File: src/rtl/stage4_serializer.sv
// Clocked boundary of the self-timed pipeline: accepts words over a 4-phase req/ack handshake,
// queues them in a small FIFO and shifts each out as a start / LSB-first data / stop frame.
module stage4_serializer #(
  parameter int unsigned DATA_W       = 8,
  parameter int unsigned FIFO_DEPTH   = 4,
  parameter int unsigned CLKS_PER_BIT = 4
) (
  input  logic                        clk,
  input  logic                        rst,
  input  logic [DATA_W-1:0]           in_data,
  input  logic                        in_req,
  output logic                        in_ack,
  output logic                        stage4_data,
  output logic                        busy,
  output logic [$clog2(FIFO_DEPTH):0] fifo_count
);

  localparam int unsigned PtrW   = $clog2(FIFO_DEPTH);
  localparam int unsigned CountW = PtrW + 1;
  localparam int unsigned CntW   = (CLKS_PER_BIT > 1) ? $clog2(CLKS_PER_BIT) : 1;
  localparam int unsigned IdxW   = (DATA_W > 1) ? $clog2(DATA_W) : 1;

  localparam logic [CntW-1:0]   CntLast   = CntW'(CLKS_PER_BIT - 1);
  localparam logic [IdxW-1:0]   IdxLast   = IdxW'(DATA_W - 1);
  localparam logic [CountW-1:0] CountFull = CountW'(FIFO_DEPTH);

  typedef enum logic [1:0] {StIdle, StStart, StData, StStop} state_e;

  state_e state_q, state_d;

  logic req_meta_q, req_s_q;
  logic ack_q, ack_d;
  logic push, pop;

  logic [DATA_W-1:0] mem_q [FIFO_DEPTH];
  logic [PtrW-1:0]   wr_ptr_q, rd_ptr_q;
  logic [CountW-1:0] count_q, count_d;

  logic [CntW-1:0]   cnt_q, cnt_d;
  logic [IdxW-1:0]   idx_q, idx_d;
  logic [DATA_W-1:0] shift_q, shift_d;
  logic              line_q, line_d;
  logic              busy_q, busy_d;

  // Full test uses the registered count, so a same-edge pop never makes room for this push.
  always_comb begin
    push  = 1'b0;
    ack_d = ack_q;
    if (!ack_q && req_s_q) begin
      if (count_q != CountFull) begin
        push  = 1'b1;
        ack_d = 1'b1;
      end
    end else if (ack_q && !req_s_q) begin
      ack_d = 1'b0;
    end
  end

  always_comb begin
    count_d = count_q;
    case ({push, pop})
      2'b10:   count_d = count_q + CountW'(1);
      2'b01:   count_d = count_q - CountW'(1);
      default: count_d = count_q;
    endcase
  end

  // Serializer next state; shift_q[0] is always the bit currently on the line while in StData.
  always_comb begin
    state_d = state_q;
    cnt_d   = cnt_q;
    idx_d   = idx_q;
    shift_d = shift_q;
    pop     = 1'b0;
    unique case (state_q)
      StIdle: begin
        if (count_q != '0) begin
          pop     = 1'b1;
          shift_d = mem_q[rd_ptr_q];
          cnt_d   = '0;
          idx_d   = '0;
          state_d = StStart;
        end
      end
      StStart: begin
        if (cnt_q == CntLast) begin
          cnt_d   = '0;
          idx_d   = '0;
          state_d = StData;
        end else begin
          cnt_d = cnt_q + CntW'(1);
        end
      end
      StData: begin
        if (cnt_q == CntLast) begin
          cnt_d = '0;
          if (idx_q == IdxLast) begin
            idx_d   = '0;
            state_d = StStop;
          end else begin
            idx_d   = idx_q + IdxW'(1);
            shift_d = shift_q >> 1;
          end
        end else begin
          cnt_d = cnt_q + CntW'(1);
        end
      end
      StStop: begin
        if (cnt_q == CntLast) begin
          cnt_d = '0;
          idx_d = '0;
          if (count_q != '0) begin
            pop     = 1'b1;
            shift_d = mem_q[rd_ptr_q];
            state_d = StStart;
          end else begin
            state_d = StIdle;
          end
        end else begin
          cnt_d = cnt_q + CntW'(1);
        end
      end
      default: state_d = StIdle;
    endcase
  end

  always_comb begin
    line_d = 1'b1;
    unique case (state_d)
      StStart: line_d = 1'b0;
      StData:  line_d = shift_d[0];
      default: line_d = 1'b1;
    endcase
    busy_d = (state_d != StIdle) || (count_d != '0);
  end

  always_ff @(posedge clk or posedge rst) begin
    if (rst) begin
      req_meta_q <= 1'b0;
      req_s_q    <= 1'b0;
      ack_q      <= 1'b0;
      wr_ptr_q   <= '0;
      rd_ptr_q   <= '0;
      count_q    <= '0;
      state_q    <= StIdle;
      cnt_q      <= '0;
      idx_q      <= '0;
      shift_q    <= '0;
      line_q     <= 1'b1;
      busy_q     <= 1'b0;
    end else begin
      req_meta_q <= in_req;
      req_s_q    <= req_meta_q;
      ack_q      <= ack_d;
      if (push) begin
        wr_ptr_q <= wr_ptr_q + PtrW'(1);
      end
      if (pop) begin
        rd_ptr_q <= rd_ptr_q + PtrW'(1);
      end
      count_q <= count_d;
      state_q <= state_d;
      cnt_q   <= cnt_d;
      idx_q   <= idx_d;
      shift_q <= shift_d;
      line_q  <= line_d;
      busy_q  <= busy_d;
    end
  end

  // Storage needs no reset: entries are only readable once the pointers say so.
  always_ff @(posedge clk) begin
    if (push) begin
      mem_q[wr_ptr_q] <= in_data;
    end
  end

  assign in_ack      = ack_q;
  assign stage4_data = line_q;
  assign busy        = busy_q;
  assign fifo_count  = count_q;

endmodule

File: config.mk
export PLATFORM = ihp-sg13g2
export DESIGN_NAME = stage4_serializer
export DESIGN_NICKNAME = d
export VERILOG_FILES = /design/src/rtl/stage4_serializer.sv
export SDC_FILE = /design/constraint.sdc
export NUM_CORES = 1
export LEC_CHECK = 0
export BUFFER_PORTS_ARGS = -buffer_cell sg13g2_buf_4
export CORE_AREA = 30 30 129 132
export CTS_BUF_LIST = sg13g2_buf_16
export DETAILED_ROUTE_END_ITERATION = 7
export DIE_AREA = 0 0 159 162
export PLACE_DENSITY = 0.78
export SLEW_MARGIN = 5
export SYNTH_ARGS = -nofsm -noshare
export SYNTH_HDL_FRONTEND = slang
export SYNTH_SLANG_ARGS = --single-unit
File: constraint.sdc
create_clock -name clk -period 1.01 [get_ports clk]
set_input_delay 0.101 -clock clk [delete_from_list [all_inputs] [get_ports clk]]
set_output_delay 0.101 -clock clk [all_outputs]
set_load 0.1 [all_outputs]
==> results.py, run 1 <==
metrics = {
    "worst_hold_path": {
        "hp-class": "in -> reg",
    },
    "logic_synthesis": {
        "synthTopCellsByCount": "59 x dfrbpq_1, 33 x mux2_1, 19 x nand2_1",
        "ys_top_cells_by_area": "dfrbpq_1 58%, mux2_1 12%, mux4_1 6.1%, nand2_1 2.7%, nand4_1 2.0%",
        "synth_xor_area_share_pct": 1.73,
        "yosys_warnings": 1,
        "synth_comb_area_leader": "multiplexers",
        "netlist-cell-type-count": 32,
        "synth_top_area_share_pct": 57.6,
        "ys_ff_latch": 59,
        "synth_area_per_cell_um2": 22.4,
        "ys_seq_area_share_pct": 57.6,
        "synthFlopType": "dfrbpq_1",
        "synth-simple-area-share_pct": 12.5,
        "netlist_area_um2": 5020,
        "synth-compound-area-share_pct": 6.61,
        "synth_largest_area_cell": "dfrbpq_1",
        "synth.most_common_cell": "dfrbpq_1",
        "synthCells": 224,
        "synthMuxAreaShare_pct": 18.0,
    },
    "routing": {
        "vias": 2042,
        "viasPerCell": 6.01,
        "wl_per_cell_um": 24.4,
        "drc": 0,
        "dr.pass1.iters": 4,
        "final_antenna_net_count": 0,
        "finalWirelength_mm": 8.30,
        "drt_iter0_drc": 103,
    },
    "place": {
        "post_dp_cell_area_um2": 5710,
        "place_congestion": 0.478,
        "dp_slack_ns": 0.0120,
        "port-buffer-count": 16,
        "dp_hpwl_mm": 5.76,
    },
    "sta": {
        "setup_viol": 0,
        "fin_ws_ns": 0.0279,
        "slew_viol_final": 0,
        "rsz0062_at_grt": "yes",
        "finalHoldViolCount": 0,
        "slew_headroom_pct": 90.1,
        "period_share_pct": 97.2,
        "drv_fanout": 1,
        "clock_skew_ns": 0.00449,
        "fmax_ghz": 1.02,
        "worstMarginPinSlew_ns": 0.247,
        "period_needed_ns": 0.982,
        "holdWs_ns": 0.0942,
    },
    "power": {
        "p_comb_share_pct": 25.4,
        "pwr-share-seq_pct": 45.0,
        "power.internal_mw": 8.66,
        "peakVddDrop_mv": 16.1,
        "power_leakage_nw": 245,
        "power_density_nw_per_um2": 1680,
        "p_sw_mw": 2.68,
        "clockPowerShare_pct": 29.6,
        "p_sw_share_pct": 23.6,
    },
    "critical_path": {
        "crit_type": "reg -> reg",
        "slowest_stage": "dfrbpq_2",
        "worstSetupEndpointType": "flip-flop",
        "cp-start-kind": "flip-flop",
        "arrival_ns": 1.07,
        "crit_required_ns": 1.10,
        "path_cells": "nand2b_2 > a21oi_2 > buf_1 > nand3_1 > buf_4 > mux2_1",
        "critPathMaxStageDelay_ns": 0.18,
        "critPathMaxFanout": 8,
    },
    "global_route": {
        "grt_max_degree": 17,
        "antenna_found_initial": 0,
        "grt_pass1_wl_mm": 13.0,
        "grt_pass1_vias": 1997,
        "grt_use_total_pct": 4.47,
        "grt_remaining_overflow": 0,
    },
    "floorplan": {
        "start_util_pct": 51.9,
        "placementRows": 26,
        "fp.coreArea_um2": 9670,
        "io_pins": 17,
        "nWellTaps": 0,
        "die_w_um": 159,
        "die_h_um": 162,
        "dieArea_um2": 25800,
    },
    "clock_tree": {
        "cts_tree": "done",
        "clk_latency_ns": 0.21,
        "ctsRootBufferMaster": "buf_16",
        "cts.path.max_buffers": 2,
        "clkSinkCount": 59,
        "htreeDepth": 4,
        "path_clk_slew_ns": 0.02,
        "cts_buffers": 17,
    },
    "status": {
        "violations": "max-fanout violations",
        "status": "complete, but fails checks",
    },
    "run": {
        "max_cap_violations": 0,
    },
    "finish": {
        "drive_above_1_share_pct": 19.4,
        "n_antenna_cell": 0,
        "area_growth_pct": 34.1,
        "final_nets": 338,
        "design_area_um2": 6740,
    },
}
[flip-flops by register name, summed over array words and instances, names as in the netlist, 2 cells and up]
signal and flops:
rd_ptr_q 2, mem_q 32, fifo_count 3, state_q 2, shift_q 8, idx_q 3, wr_ptr_q 2, cnt_q 2
[what timing repair did]
item | 4_1_cts | 5_1_grt
hold buffers | 1 | 0
setup buffers | 0 | 12
hold endpoints to repair | 1 | 0
setup endpoints to repair | 1 | 43
pin swaps | 0 | 12
gates resized for setup | 1 | 17
[through the flow]
stage | setup TNS (ns) | utilization [%] | std cells | power (mW)
floorplan | -1.57 | - | 255 | 7.05
global placement | 0 | 59.0 | 295 | 7.72
detailed placement | 0 | 59.0 | 295 | 7.81
CTS | 0 | 68.0 | 328 | 11.2
global route | -0.748 | 69.6 | 340 | 11.8
finish | 0 | 69.6 | 340 | 11.3
[cell type report]
class / count / area (um2)
Clock buffer: 17 / 771
Clock inverter: 15 / 81.6
Fill cell: 409 / 2940
Inverter: 7 / 38.1
Multi-Input combinational cell: 146 / 1970
Sequential cell: 59 / 2900
Tie cell: 32 / 232
Timing Repair Buffer: 64 / 735
[worst paths after layout]
| check | slack, ns | startpoint | endpoint | depth (start not counted) |
|---|---|---|---|---|
| hold reg to reg | 0.20 | req_meta_q | req_s_q | 0 |
| min in group asynchronous | 0.21 | rst | fifo_count[1] | 2 |
| setup / recovery | 0.03 | in_ack | mem_q[3][4] | 6 |
| setup reg to reg | 0.03 | in_ack | mem_q[3][4] | 6 |
| max in group asynchronous | 0.48 | rst | idx_q[2] | 3 |
| hold / removal | 0.09 | in_data[2] | mem_q[2][2] | 2 |
[placed cells by master, fill, tap and decap left out]
cell	netlist	final
nand2_1	19	18
nand2_2	0	1
dlygate4sd3_1	0	1
inv_1	7	22
nand4_1	9	9
o21ai_1	10	10
mux4_1	8	8
dfrbpq_2	0	8
nor2_2	0	2
a22oi_1	8	8
nand2b_2	1	2
and4_1	1	1
or2_1	2	2
a21o_1	7	7
nor4_1	2	2
buf_4	2	19
nor2_1	10	8
xor2_1	1	1
a21oi_1	4	3
nand3b_1	2	2
buf_16	0	17
xnor2_1	5	5
dfrbpq_1	59	51
a221oi_1	1	1
nor2b_1	3	3
tiehi	1	32
mux2_1	33	33
buf_2	5	5
and3_1	1	1
nand2b_1	2	1
a21oi_2	1	2
nor3_1	2	2
and2_1	2	2
buf_8	2	7
nand3_1	9	9
buf_1	2	32
nor3_2	3	3
[power by group through the flow]
stage                     sequential, mW  clock, mW  combinational, mW
after global placement              5.09          0               2.63
after floorplan                     5.16          0               1.89
after CTS                           5.10       3.39               2.74
after global routing                5.19       3.49               3.10
after detailed placement            5.12          0               2.69
final                               5.10       3.36               2.88
[cell families (layout without fill, tap and decap cells)]
kind of cell	count (synthesis)	in the layout
multiplexers	41	41
buffers and inverters	18	103
AND/OR/NAND/NOR	68	68
XOR/XNOR	6	6
AO/OA/AOI/OAI	31	31
flip-flops	59	59
other	1	32
[critical path: cells and delay by family, from the launching register on]
kind | cells | cell delay, ns
buffers and inverters | 2 | 0.24
AND/OR/NAND/NOR | 2 | 0.19
flip-flops | 1 | 0.18
multiplexers | 1 | 0.14
AO/OA/AOI/OAI | 1 | 0.12
[routing by layer]
metal,GRT usage [%],up-vias,wire length (um)
Metal1,-,1061,-
Metal2,11.5,940,4650
Metal5,0,-,0
Metal3,6.82,41,3380
Metal4,0.105,0,266
Power figures use the tool's default switching activity.
==> inputs of run 2 (changes only) <==
Settings changed: SETUP_SLACK_MARGIN set to 0.4.
==> run 2 against run 1 <==
Net effect:
- the run ends with max-fanout violations, negative setup slack unresolved
- highest routed layer unchanged
- cell count grew 5.9%
- critical endpoint is now fifo_count[1]
- register-to-register slack lost 0.11 ns
- largest cell class unchanged
- die area is the same
- first-iteration DRC count grew 43%
==> results.py, run 2 (same netlist as run 1, synthesis figures left out) <==
metrics = {
    "clock_tree": {
        "cts_tree": "done",
        "cts_buffers": 17,
        "path_clk_slew_ns": 0.02,
        "clk_latency_ns": 0.21,
        "cts.path.max_buffers": 2,
        "ctsRootBufferMaster": "buf_16",
        "clkSinkCount": 59,
        "htreeDepth": 4,
    },
    "global_route": {
        "grt_pass1_wl_mm": 14.2,
        "grt_pass1_vias": 2099,
        "grt_use_total_pct": 4.88,
        "antenna_found_initial": 0,
        "grt_remaining_overflow": 0,
        "grt_max_degree": 17,
    },
    "floorplan": {
        "start_util_pct": 51.9,
        "die_w_um": 159,
        "io_pins": 17,
        "dieArea_um2": 25800,
        "placementRows": 26,
        "fp.coreArea_um2": 9670,
        "die_h_um": 162,
        "nWellTaps": 0,
    },
    "routing": {
        "vias": 2140,
        "finalWirelength_mm": 9.47,
        "viasPerCell": 5.94,
        "drc": 0,
        "final_antenna_net_count": 0,
        "drt_iter0_drc": 147,
        "dr.pass1.iters": 4,
        "wl_per_cell_um": 26.3,
    },
    "sta": {
        "slew_headroom_pct": 90.3,
        "worstMarginPinSlew_ns": 0.243,
        "period_share_pct": 108,
        "fmax_ghz": 0.917,
        "drv_fanout": 1,
        "finalHoldViolCount": 0,
        "holdWs_ns": 0.0928,
        "fin_ws_ns": -0.0801,
        "clock_skew_ns": 0.00508,
        "setup_viol": 14,
        "rsz0062_at_grt": "yes",
        "period_needed_ns": 1.09,
        "fin_setup_tns_ns": -0.544,
        "slew_viol_final": 0,
    },
    "finish": {
        "design_area_um2": 7250,
        "top_regs": "mem_q (32), shift_q (8)",
        "seqCellArea_um2": 2910,
        "final_cell_mix": "50 x dfrbpq_1, 33 x mux2_1, 32 x tiehi, 31 x buf_1, 23 x buf_16",
        "final_common_cell": "dfrbpq_1",
        "area_growth_pct": 44.4,
        "drive_above_1_share_pct": 27.5,
        "n_antenna_cell": 0,
        "regMostFlops": "mem_q",
        "fillCellCount": 346,
        "multi_input_area_um2": 2020,
        "finish.utilization_pct": 75.0,
        "largest_reg_flops": 32,
        "final_nets": 358,
        "stdcell_count": 360,
    },
    "critical_path": {
        "critPathMaxFanout": 4,
        "cp_common_cell": "buf_1",
        "critPathCapture": "fifo_count[1]",
        "slowest_stage": "dfrbpq_2",
        "critPathMaxStageDelay_ns": 0.22,
        "path_cells": "nand4_1 > buf_1 > buf_1 > and4_2 > a21o_1 > mux2_1",
        "startpoint": "state_q[0]",
        "worstSetupEndpointType": "flip-flop",
        "crit_required_ns": 1.10,
        "rr_worst_depth": 6,
        "cp-start-kind": "flip-flop",
        "r2r_end": "fifo_count[1]",
        "ff2ff_setup_slack_ns": -0.08,
        "crit_type": "reg -> reg",
        "r2r-start": "state_q[0]",
        "arrival_ns": 1.18,
    },
    "power": {
        "power_mw": 12.1,
        "power_leakage_nw": 232,
        "power_density_nw_per_um2": 1670,
        "peakVddDrop_mv": 13.2,
    },
    "place": {
        "post_dp_cell_area_um2": 5660,
        "placed_cells": 292,
        "dp_slack_ns": 0.0140,
        "dp_hpwl_mm": 5.58,
        "port-buffer-count": 16,
        "place_congestion": 0.479,
    },
    "run": {
        "max_cap_violations": 0,
    },
    "worst_hold_path": {
        "hp-class": "in -> reg",
    },
    "status": {
        "violations": "max-fanout violations, negative setup slack",
        "status": "complete, but fails checks",
    },
}
-- run 2: cell types whose count changed in the layout (fill, tap and decap cells not counted), sizes merged --
cell and change:
buf +20
-- run 2: where the power goes --
part | total [mW] | internal, mW | switching [mW]
combinational | 3.60 | 2.04 | 1.57
clock | 3.38 | 2.47 | 0.917
sequential | 5.13 | 4.65 | 0.476
-- run 2: what timing repair did --
action,CTS,global route
pin swaps,25,21
setup buffers,23,12
hold buffers,1,0
gates cloned,0,0
setup endpoints to repair,63,63
resized for setup,44,24
hold endpoints to repair,1,0
-- run 2: how the worst min path moves through the flow --
stage	from	end	slack [ns]	depth (start not counted)
finish	in_data[1]	mem_q[2][1]	0.09	2
global route	in_data[2]	mem_q[2][2]	0.07	2
CTS	in_data[1]	mem_q[2][1]	0.07	2
detailed placement	in_req	req_meta_q	0.19	1
global placement	req_meta_q	req_s_q	0.19	0
floorplan	in_req	req_meta_q	0.13	0
-- run 2: final cells by class --
class	instances	share of cell area (%)
inverters	7	0.575
repair buffers	84	16.5
multi-input cells	146	27.8
flip-flops and latches	59	40.1
clock inverters	15	1.13
tie cells	32	3.20
clock buffers	17	10.6
-- run 2: routing by layer --
metal,up-vias,track usage (%),part of all wire (%),wire length [um]
Metal2,975,13.4,57,5380
Metal4,0,0.0525,4.9,467
Metal1,1092,-,-,-
Metal3,73,6.91,38,3630
Metal5,-,0,0,0
-- run 2: critical path, delay by kind of cell (launching register included) --
family / cells / cell delay [ns]
buffers and inverters: 2 / 0.21
AND/OR/NAND/NOR: 2 / 0.29
AO/OA/AOI/OAI: 1 / 0.12
flip-flops: 1 / 0.22
multiplexers: 1 / 0.12
==> inputs of run 3 (changes only) <==
Settings changed: PLACE_DENSITY 0.78 to 0.75.
==> run 3 against run 2 <==
Net effect:
- the run still ends with max-fanout violations, negative setup slack unresolved
- clock skew is 0.00087 ns lower
- core utilization rose by 1.1 points
- die area unchanged
- power up 0.55%
- worst setup slack better by 0.036 ns
- sequential cell count did not move
- sequential share of layout area fell by 0.53 points
- non-clock buffer count increased by 11
- critical path type unchanged
- largest cell class unchanged
==> results.py, run 3 (same netlist as run 1, synthesis figures left out) <==
metrics = {
    "clock_tree": {
        "htreeDepth": 4,
        "path_clk_slew_ns": 0.02,
        "clkSinkCount": 59,
        "cts.path.max_buffers": 2,
        "clk_latency_ns": 0.21,
        "cts_tree": "done",
        "cts_buffers": 17,
        "ctsRootBufferMaster": "buf_16",
    },
    "routing": {
        "drc": 0,
        "drt_iter0_drc": 141,
        "wl_per_cell_um": 27.1,
        "dr.pass1.iters": 4,
        "vias": 2267,
        "viasPerCell": 6.11,
        "finalWirelength_mm": 10.1,
        "final_antenna_net_count": 0,
    },
    "critical_path": {
        "critPathMaxFanout": 7,
        "arrival_ns": 1.13,
        "crit_required_ns": 1.09,
        "worstSetupEndpointType": "flip-flop",
        "critPathMaxStageDelay_ns": 0.23,
        "worst-path-buf-inv": 2,
        "crit_type": "reg -> reg",
        "cp-start-kind": "flip-flop",
        "cp_top_family": "simple AND/OR/NAND/NOR gates",
        "path_cells": "nand4_1 > buf_2 > or2_2 > nand4_1 > buf_1 > nand2_1",
        "cp_common_cell": "nand4_1",
        "slowest_stage": "dfrbpq_2",
        "r2r-start": "state_q[1]",
        "startpoint": "state_q[1]",
    },
    "sta": {
        "clock_skew_ns": 0.00421,
        "slew_viol_final": 0,
        "fmax_ghz": 0.949,
        "finalHoldViolCount": 0,
        "period_share_pct": 104,
        "holdWs_ns": 0.0970,
        "drv_fanout": 1,
        "slew_headroom_pct": 90.4,
        "rsz0062_at_grt": "yes",
        "worstMarginPinSlew_ns": 0.240,
        "fin_setup_tns_ns": -0.0437,
        "period_needed_ns": 1.05,
        "setup_viol": 1,
        "fin_ws_ns": -0.0437,
    },
    "status": {
        "status": "complete, but fails checks",
        "violations": "max-fanout violations, negative setup slack",
    },
    "finish": {
        "top_regs": "mem_q (32), shift_q (8)",
        "regMostFlops": "mem_q",
        "area_growth_pct": 46.5,
        "final_nets": 369,
        "final_common_cell": "dfrbpq_1",
        "stdcell_count": 371,
        "finish.utilization_pct": 76.1,
        "drive_above_1_share_pct": 27.8,
        "n_antenna_cell": 0,
        "design_area_um2": 7360,
        "largest_reg_flops": 32,
        "final_cell_mix": "48 x dfrbpq_1, 42 x buf_1, 33 x mux2_1, 32 x tiehi, 22 x buf_16",
    },
    "power": {
        "power_mw": 12.2,
        "power_leakage_nw": 226,
        "peakVddDrop_mv": 15.8,
        "power_density_nw_per_um2": 1660,
    },
    "place": {
        "placed_cells": 286,
        "place_congestion": 0.472,
        "port-buffer-count": 16,
        "post_dp_cell_area_um2": 5650,
        "dp_hpwl_mm": 5.62,
        "dp_slack_ns": -0.00825,
    },
    "floorplan": {
        "die_h_um": 162,
        "dieArea_um2": 25800,
        "fp.coreArea_um2": 9670,
        "placementRows": 26,
        "start_util_pct": 51.9,
        "io_pins": 17,
        "nWellTaps": 0,
        "die_w_um": 159,
    },
    "global_route": {
        "grt_remaining_overflow": 0,
        "grt_max_degree": 17,
        "antenna_found_initial": 0,
        "grt_use_total_pct": 4.93,
        "grt_pass1_wl_mm": 14.3,
        "grt_pass1_vias": 2163,
    },
    "worst_hold_path": {
        "hp-class": "in -> reg",
        "holdCritStartpoint": "in_data[5]",
    },
    "run": {
        "max_cap_violations": 0,
    },
}
==> run 3: cell count changes in the layout (fill, tap and decap cells not counted), moves of 2 or more <==
cell / before / now
dfrbpq_2: 9 / 11
buf_1: 31 / 42
buf_2: 20 / 18
buf_8: 14 / 18
dfrbpq_1: 50 / 48
==> run 3: final timing paths <==
check	endpoint	slack [ns]	cells after the start
setup / recovery	shift_q[0]	-0.04	6
hold / removal	mem_q[3][5]	0.1	2
setup reg to reg	shift_q[0]	-0.04	6
hold reg to reg	req_s_q	0.19	0
max in group asynchronous	idx_q[2]	0.54	3
min in group asynchronous	in_ack	0.16	2
==> run 3: area by class of cell <==
type / instances / area, um2
tie cells: 32 / 232
inverters: 7 / 41.7
repair buffers: 95 / 1300
clock inverters: 15 / 81.6
multi-input cells: 146 / 2030
flip-flops and latches: 59 / 2910
clock buffers: 17 / 771
fillers: 354 / 2310
==> run 3: worst register-to-register path: cells and delay by family (launching register included) <==
family	cells	stage delay [ns]
AND/OR/NAND/NOR	4	0.47
flip-flops	1	0.23
buffers and inverters	2	0.22
==> run 3: what timing repair did <==
action | in CTS | in global routing
endpoints found under the setup margin | 62 | 63
hold endpoints to repair | 1 | 0
hold buffers | 1 | 0
pin swaps | 21 | 28
gates resized for setup | 33 | 36
setup buffers | 28 | 24
==> run 3: layer usage <==
layer	vias to the layer above	track usage (%)	share of wire, %	routed length [um]
Metal4	0	0.0175	4.3	436
Metal5	-	0	0	0
Metal1	1119	-	-	-
Metal3	86	6.62	37	3740
Metal2	1062	14.0	58	5880
==> run 3: report_power, final <==
part | switching [mW] | internal [mW]
sequential | 0.494 | 4.66
combinational | 1.59 | 2.07
clock | 0.909 | 2.47
